### src/rtl/conv_pkg.sv
// Shared definitions for the convolution/argmax engine: command bit positions,
// FSM encoding and the accumulator-width helper.
package conv_pkg;

  localparam int unsigned CMD_W       = 16;
  localparam int unsigned CMD_IN      = 0;
  localparam int unsigned CMD_WEN_LSB = 1;
  localparam int unsigned CMD_WEN_MSB = 8;
  localparam int unsigned CMD_CLR     = 15;

  typedef enum logic [1:0] {
    ST_IDLE = 2'd0,
    ST_MAC  = 2'd1,
    ST_FIN  = 2'd2
  } state_t;

  // Width that holds KSIZE full-scale products without overflow, plus a sign bit.
  function automatic int unsigned accw(input int unsigned dw, input int unsigned ksize);
    return 2 * dw + int'($clog2(ksize)) + 1;
  endfunction

endpackage

### src/rtl/conv_mac.sv
// Registered multiply-accumulate with restart, signed/unsigned operands and an
// optional ReLU on the combinational running sum.
module conv_mac #(
  parameter int unsigned DW     = 8,
  parameter int unsigned ACCW   = 21,
  parameter bit          SIGNED = 1'b1,
  parameter bit          RELU   = 1'b0
) (
  input  logic            clk,
  input  logic            rst,
  input  logic            en,
  input  logic            clr,
  input  logic [DW-1:0]   a,
  input  logic [DW-1:0]   b,
  output logic [ACCW-1:0] sum_c,
  output logic [ACCW-1:0] act_c
);

  localparam int unsigned PW = 2 * DW;

  logic [PW-1:0]   ext_a;
  logic [PW-1:0]   ext_b;
  logic [PW-1:0]   prod;
  logic [ACCW-1:0] prod_ext;
  logic [ACCW-1:0] acc;

  // Extending both operands to the product width keeps the low PW bits exact
  // for two's complement as well as unsigned operands.
  always_comb begin
    if (SIGNED) begin
      ext_a    = {{DW{a[DW-1]}}, a};
      ext_b    = {{DW{b[DW-1]}}, b};
    end else begin
      ext_a    = {{DW{1'b0}}, a};
      ext_b    = {{DW{1'b0}}, b};
    end
    prod = ext_a * ext_b;
    if (SIGNED) prod_ext = {{(ACCW-PW){prod[PW-1]}}, prod};
    else        prod_ext = {{(ACCW-PW){1'b0}}, prod};
    sum_c = (clr ? '0 : acc) + prod_ext;
    act_c = (RELU && SIGNED && sum_c[ACCW-1]) ? '0 : sum_c;
  end

  always_ff @(posedge clk or posedge rst) begin
    if (rst)     acc <= '0;
    else if (en) acc <= sum_c;
  end

endmodule

### src/rtl/conv_argmax_engine.sv
// Single-window convolution with argmax over output channels, driven by the
// Rm/Rn operand bus: weight RAM, window buffer, control FSM and result registers.
module conv_argmax_engine
  import conv_pkg::*;
#(
  parameter int unsigned KSIZE  = 9,
  parameter int unsigned NCH    = 9,
  parameter int unsigned DW     = 8,
  parameter bit          SIGNED = 1'b1,
  parameter bit          RELU   = 1'b0,
  localparam int unsigned ACCW  = accw(DW, KSIZE)
) (
  input  logic            clk_i,
  input  logic            rst,
  input  logic [15:0]     Rm,
  input  logic [15:0]     Rn,
  output logic [3:0]      max_index,
  output logic [ACCW-1:0] max_value,
  output logic            busy_o,
  output logic            done_o,
  output logic            err_o
);

  localparam int unsigned NW = NCH * KSIZE;
  localparam int unsigned AW = (NW > 1) ? $clog2(NW) : 1;
  localparam int unsigned TW = (KSIZE > 1) ? $clog2(KSIZE) : 1;

  logic          cmd_in;
  logic [7:0]    cmd_wen;
  logic          cmd_clr;
  logic          unused_cmd;

  assign cmd_in     = Rn[CMD_IN];
  assign cmd_wen    = Rn[CMD_WEN_MSB:CMD_WEN_LSB];
  assign cmd_clr    = Rn[CMD_CLR];
  assign unused_cmd = ^{Rn[CMD_CLR-1:CMD_WEN_MSB+1], Rm};

  logic [DW-1:0] wmem   [NW];
  logic [DW-1:0] window [KSIZE];

  state_t          state, state_nxt;
  logic [TW-1:0]   cnt;
  logic [TW-1:0]   tap;
  logic [3:0]      ch;
  logic [AW-1:0]   maddr;
  logic [3:0]      best_idx;
  logic [ACCW-1:0] best_val;

  logic smp_acc, wr_req, drop, mac_en, fin, last_tap, last_ch, better;
  logic [8:0] wa0, wa1;
  logic [ACCW-1:0] sum_c, act_c;

  assign last_tap = (tap == TW'(KSIZE - 1));
  assign last_ch  = (ch == 4'(NCH - 1));
  assign wa0      = {cmd_wen - 8'd1, 1'b0};
  assign wa1      = {cmd_wen - 8'd1, 1'b1};

  // Command decode and next state; CLR outranks IN, which outranks Wen.
  always_comb begin
    state_nxt = state;
    smp_acc   = 1'b0;
    wr_req    = 1'b0;
    drop      = 1'b0;
    mac_en    = 1'b0;
    fin       = 1'b0;
    unique case (state)
      ST_IDLE: begin
        if (!cmd_clr) begin
          if (cmd_in) begin
            smp_acc = 1'b1;
            if (cnt == TW'(KSIZE - 1)) state_nxt = ST_MAC;
          end else if (cmd_wen != 8'd0) begin
            wr_req = 1'b1;
          end
        end
      end
      ST_MAC: begin
        if (cmd_clr) begin
          state_nxt = ST_IDLE;
        end else begin
          mac_en = 1'b1;
          drop   = cmd_in || (cmd_wen != 8'd0);
          if (last_tap && last_ch) state_nxt = ST_FIN;
        end
      end
      ST_FIN: begin
        fin       = 1'b1;
        drop      = !cmd_clr && (cmd_in || (cmd_wen != 8'd0));
        state_nxt = ST_IDLE;
      end
      default: state_nxt = ST_IDLE;
    endcase
  end

  conv_mac #(
    .DW    (DW),
    .ACCW  (ACCW),
    .SIGNED(SIGNED),
    .RELU  (RELU)
  ) u_mac (
    .clk  (clk_i),
    .rst  (rst),
    .en   (mac_en),
    .clr  (tap == '0),
    .a    (window[tap]),
    .b    (wmem[maddr]),
    .sum_c(sum_c),
    .act_c(act_c)
  );

  always_comb begin
    if (SIGNED) better = $signed(act_c) > $signed(best_val);
    else        better = act_c > best_val;
  end

  always_ff @(posedge clk_i or posedge rst) begin
    if (rst) state <= ST_IDLE;
    else     state <= state_nxt;
  end

  // Counters, running best, results and status.
  always_ff @(posedge clk_i or posedge rst) begin
    if (rst) begin
      cnt       <= '0;
      tap       <= '0;
      ch        <= '0;
      maddr     <= '0;
      best_idx  <= '0;
      best_val  <= '0;
      max_index <= '0;
      max_value <= '0;
      busy_o    <= 1'b0;
      done_o    <= 1'b0;
      err_o     <= 1'b0;
    end else begin
      if (cmd_clr)      cnt <= '0;
      else if (smp_acc) cnt <= (cnt == TW'(KSIZE - 1)) ? '0 : cnt + TW'(1);

      if (mac_en) begin
        tap   <= last_tap ? '0 : tap + TW'(1);
        ch    <= last_tap ? (last_ch ? '0 : ch + 4'd1) : ch;
        maddr <= (last_tap && last_ch) ? '0 : maddr + AW'(1);
        if (last_tap && (ch == 4'd0 || better)) begin
          best_idx <= ch;
          best_val <= act_c;
        end
      end else begin
        tap   <= '0;
        ch    <= '0;
        maddr <= '0;
      end

      if (fin) begin
        max_index <= best_idx;
        max_value <= best_val;
      end
      busy_o <= (state_nxt != ST_IDLE);
      done_o <= fin;
      err_o  <= err_o | drop;
    end
  end

  // Storage arrays carry no reset; weights survive rst.
  always_ff @(posedge clk_i) begin
    if (smp_acc) window[cnt] <= Rm[DW-1:0];
    if (wr_req) begin
      if (32'(wa0) < NW) wmem[AW'(wa0)] <= Rm[DW-1:0];
      if (32'(wa1) < NW) wmem[AW'(wa1)] <= Rm[8+DW-1:8];
    end
  end

endmodule

### config.mk
export PLATFORM = ihp-sg13g2
export DESIGN_NAME = conv_argmax_engine
export DESIGN_NICKNAME = d
export VERILOG_FILES = /design/src/rtl/conv_pkg.sv /design/src/rtl/conv_mac.sv /design/src/rtl/conv_argmax_engine.sv
export SDC_FILE = /design/constraint.sdc
export NUM_CORES = 1
export LEC_CHECK = 0
export BUFFER_PORTS_ARGS = -buffer_cell sg13g2_buf_2
export CAP_MARGIN = 0
export CELL_PAD_IN_SITES_DETAIL_PLACEMENT = 0
export CELL_PAD_IN_SITES_GLOBAL_PLACEMENT = 1
export CORE_MARGIN = 25
export CORE_UTILIZATION = 45
export DETAILED_ROUTE_END_ITERATION = 8
export PLACE_DENSITY = 0.8
export SYNTH_ARGS = -nofsm -noshare
export SYNTH_HDL_FRONTEND = slang
export SYNTH_SLANG_ARGS = --single-unit
### constraint.sdc
create_clock -name clk_i -period 13 [get_ports clk_i]
set_input_delay 1.95 -clock clk_i [delete_from_list [all_inputs] [get_ports clk_i]]
set_output_delay 1.95 -clock clk_i [all_outputs]
set_load 0.02 [all_outputs]
Yosys cells after proc, flatten, opt, wreduce, memory -nomap -nowiden

Memories as Yosys holds them, arrays and structs flattened.
Cells that the tools add are included.

$add $sub $neg: 6
Reduce and logical (&&, ||, !) cells: 13
Eq/ne operators: 6
Muxes and demuxes: 37
Magnitude comparators: 3
Bitwise logic cells: 1
$mul: 1

Operators by type and width:

| cell                                                       | count |
|---|---|
| two-way mux 4 bit                                          | 8 |
| adder 21 bit                                               | 1 |
| greater-than comparator 21 bit                             | 1 |
| two-way mux 21 bit                                         | 1 |
| two-way mux 1 bit                                          | 19 |
| less-than comparator 9 x 7 -> 1 bit, second input constant | 2 |
| multiplier 8 x 8 -> 16 bit                                 | 1 |
| two-way mux 7 bit                                          | 2 |
| adder 4 x 1 -> 4 bit, second input constant                | 3 |
| equality test 4 bit, second input constant                 | 3 |
| two-way mux 2 bit                                          | 5 |
| zero test 4 bit                                            | 2 |
| nonzero test 8 bit                                         | 1 |
| subtractor 8 x 1 -> 8 bit, second input constant           | 1 |
| adder 7 x 1 -> 7 bit, second input constant                | 1 |
| case mux 2 bit (2 select lines)                            | 1 |
| nonzero test 2 bit                                         | 2 |
| logical AND 1 bit                                          | 3 |
| equality test 2 x 1 -> 1 bit, second input constant        | 1 |
| equality test 2 bit, second input constant                 | 1 |
| zero test 2 bit                                            | 1 |
| logical OR 1 bit                                           | 2 |
| != test 2 x 1 -> 1 bit, second input constant              | 1 |
| case mux 1 bit (2 select lines)                            | 1 |
| 3 further kinds                                            | 3 |

Memories kept: 2
Register bits after elaboration: 95
Bits in writable memories: 720
Logic and storage cells: 82
Output and inout bits: 28

Memories:

| memory | depth | width | rd ports | clocked after memory_dff | write ports | RTL line                 | RTL |
|---|---|---|---|---|---|---|---|
| wmem   | 81    | 8     | 1        | 0                        | 2           | conv_argmax_engine.sv:38 | `logic [DW-1:0] wmem [NW];` |
| window | 9     | 8     | 1        | 0                        | 1           | conv_argmax_engine.sv:39 | `logic [DW-1:0] window [KSIZE];` |

Depth between registers and ports, before layout

Gate-level depths: netlist (run 1).

Depth after elaboration: 7
Mapped depth: 52
Depth with buffers taken out: 32

Modules after synthesis

Synthesis (run 1) repeated with hierarchy kept, for this count alone.

Cell total of the unflattened synthesis: 3415
Area, all modules: 78988.2 µm²

By module, submodules not included:

| module             | area each (µm²) | times used | cells an instance | seq. area each (µm²) |
|---|---|---|---|---|
| conv_argmax_engine | 69120.9         | 1          | 2512              | 38897.1 |
| conv_mac           | 9867.3          | 1          | 903               | 1028.8 |

Worst setup path before layout (run 1)

OpenSTA, ideal clock, no wires.

Path type: register to register
From: register maddr[0]
To: register best_val[15]
Slack: 7.690 ns
Stages on the path, launching flop included: 44
Clock period less this slack: 5.310 ns
Arrival: 5.191 ns
Data required time: 12.881 ns
Cells stage by stage: dfrbpq_1 > buf_16 > buf_8 > mux4_1 > mux2_1 > a221oi_1 > buf_1 > inv_1 > a221oi_1 > buf_1 > buf_4 > nor2_1 > xnor2_1 > xnor2_1 > xnor2_1 > mux2_1 > buf_2 > a22oi_1 > [... 8 more ...] > nand3_1 > a21o_2 > buf_8 > a21oi_1 > mux2_1 > nor3_2 > xnor2_1 > a21o_1 > a21o_2 > a21oi_2 > o21ai_1 > a21oi_2 > o21ai_1 > a21oi_2 > or2_1 > buf_8 > buf_16 > mux2_1

Cells in the longest elaborated chain, start to end: 7

RTL lines:

| element                              | RTL line                  | RTL |
|---|---|---|
| from (decl)                          | conv_argmax_engine.sv:45  | `logic [AW-1:0] maddr;` |
| from (signal assigned)               | conv_argmax_engine.sv:142 | `maddr <= (last_tap && last_ch) ? '0 : maddr + AW'(1);` |
| memory read (81 x 8 bit) *           | -                         |  |
| multiplier 8 x 8 -> 16 bit *         | conv_mac.sv:37            | `prod = ext_a * ext_b;` |
| adder 21 bit *                       | conv_mac.sv:40            | `sum_c = (clr ? '0 : acc) + prod_ext;` |
| greater-than comparator 21 bit       | conv_argmax_engine.sv:112 | `if (SIGNED) better = $signed(act_c) > $signed(best_val);` |
| logical OR 1 bit                     | conv_argmax_engine.sv:143 | `if (last_tap && (ch == 4'd0 \|\| better)) begin` |
| logical AND 1 bit                    | conv_argmax_engine.sv:143 |  |
| AND reduction 2 bit (no source line) | -                         |  |
| to (signal assigned)                 | conv_argmax_engine.sv:145 | `best_val <= act_c;` |
| to (decl)                            | conv_argmax_engine.sv:47  | `logic [ACCW-1:0] best_val;` |

Mark *: on every way between the ends. The rest lies on a longest branch, timed or not.
A chain may end at the register's enable or synchronous reset.

Worst setup path after layout (run 1)

From: register maddr[0]
To: register best_val[4]

Same word-level chain as after synthesis.

==> flow_summary.ini, run 1 <==
[outcome]
outcome = complete, but fails checks
violations = fanout limit

[logic_synthesis]
synth_compound_area_share_pct = 6.02
yosys.cell_types.count = 41
ys_top_cells_by_area = dfrbpq_1, mux2_1, mux4_1
synth_common_cells = mux2_1, dfrbpq_1, buf_1
syn_area_sq_um = 82300
synth_xor_area_share_pct = 2.35
yosysMostFrequentCell = mux2_1
synth_seq_area_share_pct = 48.5
synth_cells = 3982
yosysWarnings = 2
yosysTopAreaCell = dfrbpq_1
synth_area_per_cell_sq_um = 20.7
yosysTopAreaCellShare_pct = 48.5
muxShareOfSynthArea_pct = 25.6
yosys.area_share.simple_pct = 10.7
synth-seq-cells = 815
synthFlopType = dfrbpq_1
synth_comb_area_leader = multiplexers

[sta]
skew_ns = 0.0121
fanout_violations = 1
setup_violations = 0
rsz0062_at_grt = no
post-route-period-util_pct = 67.2
tightestPinTransition_ns = 1.04
layout_min_cycle_time_ns = 8.74
max_freq_mhz = 114
drv_slew = 0
hold_violations = 0
timing.setup.tns_ns = 0
relSlewSlack_pct = 58.4

[power]
p_clk_share_pct = 36.3
p_int_mw = 5.07
seqPwrFrac_pct = 58.1
p_leak_nw = 6150
swShare_pct = 16.4
power_density_nw_per_um2 = 66.6
vdd_drop_max_uv = 3620
switchingPower_mw = 0.997
combPwrFrac_pct = 5.6

[grt]
grt_busiest_layer = Metal2
use_metal2_pct = 20.8
grtUsageTotal_pct = 8.97
grt_start_max_net_pins = 17
grt_pass1_wl_microns = 241000
antenna_found_initial = 0
overflow = 0
use_metal4_pct = 0.295
grt.metal3_usage_pct = 15.3
grt_pass1_vias = 32200

[detailed_routing]
drt_iter0_drc = 1629
wl_metal3_microns = 74800
post_drt_via_cell_ratio = 6.41
wl_per_cell_microns = 34.0
vias = 30400
wl_microns = 161000
dr.pass1.iters = 5
wl_metal2_microns = 82000
drc = 0
ant_nets = 0
dr_wl_metal4_microns = 4330

[floorplanning]
ios = 62
start_util_pct = 45.5
core-area_sq_um = 181000
rows = 112
die_h_microns = 478
die_w_microns = 478
die-area_sq_um = 228000
tap-cell-count = 0

[critical_path]
cp_slowest_cell = a221oi_1
crit_type = flop to flop
worstPathRequired_ns = 13.24
worstPathMaxFanout = 8
max_stage_delay_ns = 0.60
crit_top_cell = buf_1
start_kind = flop
critical_path_arrival_ns = 8.98
end_kind = flop

[place]
post-dp-hpwl_microns = 123000
gp_congestion = 0.475
port_buffers = 55
post_dp_cell_area_sq_um = 85300

[final_layout]
layout.nets = 4766
synthToLayoutAreaGrowth_pct = 10.8
final_layout_size_suffix_gt1_share_pct = 4.77
finalInstanceArea_sq_um = 91200
antenna_cells = 0

[clock_tree]
hold_buffers = 0
htree_levels = 4
numCtsBuffers = 119
cts.sinks = 815
cts_setup_buffers = 0
cts_tree = done
cts-root-buf = buf_16
worstSkewPairLatency_ns = 0.36
cts_buffer_depth = 3
cts.repair.resized = 0
clk_pin_slew_ns = 0.03

[min_path]
hp-class = flop to flop

[flow_run]
max-cap-violations = 0
[critical path, delay by kind of cell, from the launching register on]
kind | cells | cell delay (ns)
flip-flops | 1 | 0.21
multiplexers | 2 | 0.43
AO/OA/AOI/OAI | 13 | 2.44
buffers and inverters | 7 | 1.87
AND/OR/NAND/NOR | 13 | 3.16
XOR/XNOR | 2 | 0.48
[kinds of logic after synthesis]
family,Yosys count
AO/OA/AOI/OAI,481
multiplexers,1021
other,1
flip-flops,815
XOR/XNOR,133
buffers and inverters,556
AND/OR/NAND/NOR,975
[per-stage QoR]
step	hold slack [ns]	std cells	worst slack, ns	total power [mW]	utilization [%]
global placement	0.246	4611	4.36	3.89	47.2
detailed placement	0.248	4611	4.25	3.89	47.2
finish	0.256	4741	4.26	6.08	50.4
CTS	0.258	4741	4.27	6.08	50.4
global route	0.267	4741	3.46	6.21	50.4
floorplan	0.263	4701	7.69	3.82	-
[path summary, 6_finish.rpt]
path | start | cells past startpoint | slack, ns | end
worst max-delay path | maddr[0] | 37 | 4.26 | best_val[4]
worst min-delay path | tap[0] | 1 | 0.26 | tap[0]
worst max register to register | maddr[0] | 37 | 4.26 | best_val[4]
worst min register to register | tap[0] | 1 | 0.26 | tap[0]
max in group asynchronous | rst | 6 | 10.16 | max_value[13]
min in group asynchronous | rst | 2 | 1.91 | ch[3]
[sequential cells by signal, summed over array words and instances, names as in the netlist]
name and count:
best_idx 4, best_val 21, busy_o 1, ch 4, cnt 4, done_o 1, err_o 1, maddr 7
max_index 4, max_value 21, state 2, tap 4, u_mac.acc 21, window 72, wmem 648
[area by class of cell]
cell class	instances	area, sq um
Fill cell	9759	89700
Sequential cell	815	39900
Multi-Input combinational cell	2610	36800
Clock buffer	129	5850
Tie cell	720	5230
Timing Repair Buffer	413	3100
Inverter	53	296
Clock inverter	1	5.44
[metal layers]
layer,vias to the layer above,share of wire (%)
Metal3,509,46
Metal5,-,0.011
Metal2,14300,51
Metal4,4,2.7
Metal1,15600,-
[power by group through the flow]
| stage | Sequential (mW) | Combinational [mW] | Clock [mW] |
|---|---|---|---|
| after floorplan | 3.55 | 0.267 | 0 |
| after global placement | 3.56 | 0.328 | 0 |
| after detailed placement | 3.56 | 0.333 | 0 |
| after CTS | 3.53 | 0.335 | 2.21 |
| after global routing | 3.54 | 0.377 | 2.30 |
| final | 3.53 | 0.338 | 2.21 |
[cells in the final DEF (no fill, tap or decap), drive strengths merged]
cell,count
or3,19
a21oi,150
o21ai,186
inv,54
buf,542
a21o,43
nand2b,93
nand4,37
nor3,64
or4,13
nor4,45
a22oi,47
and2,58
mux4,129
and4,19
nor2,220
nand3,84
a221oi,55
tiehi,720
xor2,30
dfrbpq,815
nand3b,14
mux2,892
or2,39
nand2,200
and3,25
xnor2,103
nor2b,45
No activity file was read; power rests on OpenSTA's default activity.
==> run 2: changes to the inputs <==
Settings changed: ABC_AREA set to 1, PLACE_DENSITY 0.8 to 0.86.
Clock period 13 ns to 7.7 ns, I/O delays scaled along.
==> run 2 against run 1 <==
  * The run still ends with fanout limit unresolved
  * Critical path depth up 20
  * Sequential share of layout area up 1.1 points
  * Maximum frequency up 33%
  * Clock power is 68% higher
  * Combinational power rose to 4.8 times the previous value
  * Die area is 1.9% lower
  * First-iteration DRC count rose by 13%
  * Via count up 19%
  * Synthesized cell count rose by 31%
  * Clock-buffer cell count did not move
  * Largest power group unchanged
  * Routed wire length is essentially flat
  * Register-to-register slack lost 3.1 ns
==> flow_summary.ini, run 2 <==
[floorplanning]
die_w_microns = 473
core-area_sq_um = 177000
tap-cell-count = 0
ios = 62
start_util_pct = 45.4
die-area_sq_um = 224000
die_h_microns = 473
rows = 111

[logic_synthesis]
yosysTopAreaCellShare_pct = 49.6
ys_top_cells_by_area = dfrbpq_1, nand2_1, o21ai_1
syn_area_sq_um = 80500
synth_area_per_cell_sq_um = 15.4
yosysTopAreaCell = dfrbpq_1
yosysMostFrequentCell = nand2_1
synth_cells = 5226
yosysWarnings = 2
synth_seq_area_share_pct = 49.6
synth-seq-cells = 815
synth_common_cells = nand2_1, dfrbpq_1, o21ai_1
yosys.cell_types.count = 37
synthFlopType = dfrbpq_1

[final_layout]
top_regs = wmem x648, window x72
mostFrequentLayoutCell = nand2_1
final_cell_mix = nand2_1, dfrbpq_1, o21ai_1, tiehi, nand3_1
layout.nets = 6203
largest_register_ffs = 648
top_register = wmem
final_layout_size_suffix_gt1_share_pct = 5.88
synthToLayoutAreaGrowth_pct = 10.6
finalInstanceArea_sq_um = 89000
num-fill-cells = 10300
final_util_pct = 50.2

[clock_tree]
hold_buffers = 0
cts_buffer_depth = 3
cts.repair.resized = 0
clk_pin_slew_ns = 0.02
cts.sinks = 815
cts_tree = done
worstSkewPairLatency_ns = 0.37
htree_levels = 4
cts-root-buf = buf_16
numCtsBuffers = 119
cts_setup_buffers = 0

[min_path]
hp-class = flop to flop

[sta]
relSlewSlack_pct = 70.5
timing.setup.tns_ns = 0
rsz0062_at_grt = no
drv_slew = 0
tightestPinTransition_ns = 0.739
fanout_violations = 1
max_freq_mhz = 152
hold_violations = 0
setup_violations = 0
layout_min_cycle_time_ns = 6.59
skew_ns = 0.0147
post-route-period-util_pct = 85.5

[place]
post-dp-hpwl_microns = 122000
port_buffers = 55
gp_congestion = 0.468
post_dp_cell_area_sq_um = 83200

[outcome]
violations = fanout limit
outcome = complete, but fails checks

[critical_path]
cp_slowest_cell = nand3b_1
start_kind = flop
worstPathMaxFanout = 8
worstPathRequired_ns = 7.94
crit_type = flop to flop
end_kind = flop
critical_path_arrival_ns = 6.83
max_stage_delay_ns = 0.36
crit_top_cell = nand2_2

[power]
seqPwrFrac_pct = 53.3
vdd_drop_max_uv = 4330
p_leak_nw = 5930
combPwrFrac_pct = 14.1
switchingPower_mw = 2.41
p_clk_share_pct = 32.6
power_density_nw_per_um2 = 128
swShare_pct = 21.0
fin_total_pwr_mw = 11.4
p_int_mw = 9.02

[grt]
grtUsageTotal_pct = 9.13
grt_pass1_wl_microns = 245000
antenna_found_initial = 1
overflow = 0
grt_pass1_vias = 35700
grt_start_max_net_pins = 17

[detailed_routing]
vias = 36300
dr.pass1.iters = 5
wl_microns = 161000
wl_per_cell_microns = 26.1
ant_nets = 0
drt_iter0_drc = 1833
drc = 0
post_drt_via_cell_ratio = 5.87

[flow_run]
max-cap-violations = 0
[run 2: cell count changes after synthesis, sizes merged, moves of 183 or more]
cell,previous run,this run
inv,53,250
mux2,892,13
nand2,200,1317
nand2b,93,276
nand3,84,549
o21ai,186,775
[run 2: metal layers]
layer | part of all wire (%) | global-route usage [%] | vias up | routed length [microns]
Metal5 | 0.033 | 0 | - | 53
Metal1 | - | - | 18900 | -
Metal4 | 3.1 | 0.0817 | 4 | 5020
Metal2 | 52 | 21.9 | 16700 | 83300
Metal3 | 45 | 15.1 | 687 | 72600
[run 2: critical path: cells and delay by family, from the launching register on]
kind | cells | cell delay [ns]
AOI/OAI and AO/OA | 4 | 0.48
buffers and inverters | 11 | 1.79
DFF | 1 | 0.18
and+or+nand+nor | 41 | 3.83
xor gates and xnor gates | 1 | 0.16
[run 2: area by class of cell]
| cell class | instances | area (sq um) | share of cell area [%] |
|---|---|---|---|
| clock buffer | 129 | 5850 | 6.57 |
| tie | 720 | 5230 | 5.87 |
| antenna | 1 | 5.44 | 0.00611 |
| inverter | 250 | 1480 | 1.66 |
| multi-input combinational | 3689 | 32300 | 36.2 |
| timing repair buffer | 574 | 4270 | 4.79 |
| clock inverter | 1 | 5.44 | 0.00611 |
| sequential | 815 | 39900 | 44.8 |
[run 2: cells by family after synthesis]
family                 Yosys count  share of synthesized area, %
buffers and inverters          721                          10.3
XOR/XNOR                       105                          1.89
flip-flops                     815                          49.6
multiplexers                    13                         0.293
AO/OA/AOI/OAI                 1120                          13.0
AND/OR/NAND/NOR               2451                          24.9
other                            1                       0.00901
[run 2: power groups by stage]
stage	sequential, mW	clock [mW]	combinational [mW]
floorplan	6.12	0	1.38
global placement	6.13	0	1.57
detailed placement	6.14	0	1.60
CTS	6.09	3.73	1.61
global route	6.10	3.89	1.82
finish	6.09	3.72	1.61
[run 2: through the flow]
step,worst slack (ns),hold WS [ns],std cells
2_1_floorplan,3.33,0.265,5945
3_3_place_gp,1.19,0.273,6048
3_5_place_dp,1.15,0.275,6048
4_1_cts,1.11,0.282,6178
5_1_grt,0.352,0.294,6178
6_report,1.11,0.284,6179
[run 2: path summary, 6_finish.rpt]
| path | slack (ns) | from | endpoint | cells past startpoint |
|---|---|---|---|---|
| worst max-delay path | 1.11 | maddr[0] | best_idx[0] | 57 |
| worst min-delay path | 0.28 | wmem[49][7] | wmem[49][7] | 2 |
| worst max register to register | 1.11 | maddr[0] | best_idx[0] | 57 |
| worst min register to register | 0.28 | wmem[49][7] | wmem[49][7] | 2 |
| max in group asynchronous | 5.53 | rst | maddr[0] | 6 |
| min in group asynchronous | 1.08 | rst | max_index[2] | 2 |
==> run 3: changes to the inputs <==
Settings changed: CORE_UTILIZATION 45 to 46, PLACE_DENSITY 0.86 to 0.88.
==> run 3 against run 2 <==
  * The run still ends with fanout limit unresolved
  * Highest routed layer unchanged
  * Clock skew is 0.00066 ns lower
  * Sequential cell count stayed put
  * Critical path type unchanged
  * Core utilization is 1.1 points higher
  * Hold slack worse by 0.0012 ns
  * Critical path depth is 5 lower
  * Cell area hardly changed
  * Largest power group unchanged
  * Critical endpoint is now best_val[9]
  * Setup slack worse by 0.15 ns
  * Routed wire length hardly changed
==> flow_summary.ini, run 3 (synthesis gave the netlist of run 2 again) <==
[outcome]
outcome = complete, but fails checks
violations = fanout limit

[sta]
setup_violations = 0
drv_slew = 0
tightestPinTransition_ns = 0.904
rsz0062_at_grt = no
layout_min_cycle_time_ns = 6.73
max_freq_mhz = 149
timing.setup.tns_ns = 0
skew_ns = 0.0140
fanout_violations = 1
post-route-period-util_pct = 87.4
relSlewSlack_pct = 64.0
hold_violations = 0

[clock_tree]
clk_pin_slew_ns = 0.03
cts_tree = done
cts-root-buf = buf_16
worstSkewPairLatency_ns = 0.37
htree_levels = 4
numCtsBuffers = 119
cts.sinks = 815
hold_buffers = 0
cts.repair.resized = 0
cts_buffer_depth = 3
cts_setup_buffers = 0

[place]
gp_congestion = 0.460
post-dp-hpwl_microns = 122000
dp_cells = 6052
port_buffers = 55

[final_layout]
antenna_cells = 0
num-fill-cells = 9992
final_cells = 6182
top_regs = wmem x648, window x72
final_layout_size_suffix_gt1_share_pct = 5.90
largest_register_ffs = 648
mostFrequentLayoutCell = nand2_1
layout.nets = 6207
top_register = wmem
final_cell_mix = nand2_1, dfrbpq_1, o21ai_1, tiehi, nand3_1
synthToLayoutAreaGrowth_pct = 10.6

[min_path]
min_to = wmem[35][7]
hold_start = wmem[35][7]
hp-class = flop to flop
hold_depth = 2

[critical_path]
worstPathRequired_ns = 7.95
cp_slowest_cell = buf_1
r2r-start = maddr[1]
crit_type = flop to flop
end_kind = flop
startpoint = maddr[1]
start_kind = flop
critPathBufInv = 10
max_stage_delay_ns = 0.33
crit_top_cell = nand2_2
reg2reg_depth = 52
critical_path.top_delay_family = simple AND/OR/NAND/NOR gates
rr_endpoint = best_val[9]
r2r_slack_ns = 0.97
critical_path_arrival_ns = 6.98
worstPathMaxFanout = 8

[detailed_routing]
drt_iter0_drc = 1991
dr.pass1.iters = 5
post_drt_via_cell_ratio = 5.91
wl_microns = 161000
vias = 36500
wl_per_cell_microns = 26.0
ant_nets = 0
drc = 0

[power]
swShare_pct = 21.0
switchingPower_mw = 2.40
power_density_nw_per_um2 = 128
combPwrFrac_pct = 14.1
p_int_mw = 9.02
p_clk_share_pct = 32.5
p_leak_nw = 5710
seqPwrFrac_pct = 53.4
vdd_drop_max_uv = 4660

[floorplanning]
start_util_pct = 46.4
die_h_microns = 468
die_w_microns = 468
tap-cell-count = 0
rows = 110
die-area_sq_um = 219000
ios = 62
core-area_sq_um = 174000

[grt]
grtUsageTotal_pct = 9.28
grt_pass1_vias = 36200
antenna_found_initial = 2
overflow = 0
grt_start_max_net_pins = 17
grt_pass1_wl_microns = 247000

[flow_run]
max-cap-violations = 0
==> run 3: power groups by stage <==
stage               combinational (mW)  clock (mW)  sequential, mW
floorplan                         1.38           0            6.12
global placement                  1.58           0            6.13
detailed placement                1.60           0            6.14
CTS                               1.61        3.73            6.09
global route                      1.82        3.87            6.11
finish                            1.62        3.71            6.09
==> run 3: final cells by class <==
cell class	count	area, sq um	share of cell area [%]
Timing Repair Buffer	578	4300	4.83
Clock buffer	129	5850	6.57
Clock inverter	1	5.44	0.00611
Sequential cell	815	39900	44.8
Tie cell	720	5230	5.87
Multi-Input combinational cell	3689	32300	36.2
Inverter	250	1480	1.66
==> run 3: worst max path at each step <==
stage          slack, ns          end  cells past startpoint
2_1_floorplan       3.33  best_val[1]                     56
3_3_place_gp        1.05  best_val[9]                     57
3_5_place_dp        0.99  best_val[9]                     57
4_1_cts             0.97  best_val[9]                     57
5_1_grt             0.27  best_val[9]                     57
6_report            0.97  best_val[9]                     52
==> run 3: worst min-delay path, stage by stage, from the launching register on <==
cell and delay [ns]:
dfrbpq_1 0.17, nand2_1 0.04, o21ai_1 0.04
==> run 3: through the flow <==
stage | total power [mW] | worst slack [ns] | utilization (%) | cell area (sq um) | hold slack, ns
after floorplan | 7.51 | 3.33 | - | 85700 | 0.265
after global placement | 7.71 | 1.05 | 47.9 | 83200 | 0.271
after detailed placement | 7.74 | 0.992 | 47.9 | 83200 | 0.276
after CTS | 11.4 | 0.975 | 51.3 | 89100 | 0.286
after global routing | 11.8 | 0.273 | 51.3 | 89100 | 0.294
final | 11.4 | 0.967 | 51.3 | 89100 | 0.283
==> run 3: per-layer routing <==
metal	GRT usage [%]	routed length, microns	up-vias	share of wire [%]
Metal5	0	55	-	0.034
Metal4	0.262	5400	4	3.4
Metal3	15.3	72300	749	45
Metal2	22.2	83100	16800	52
Metal1	-	-	18900	-
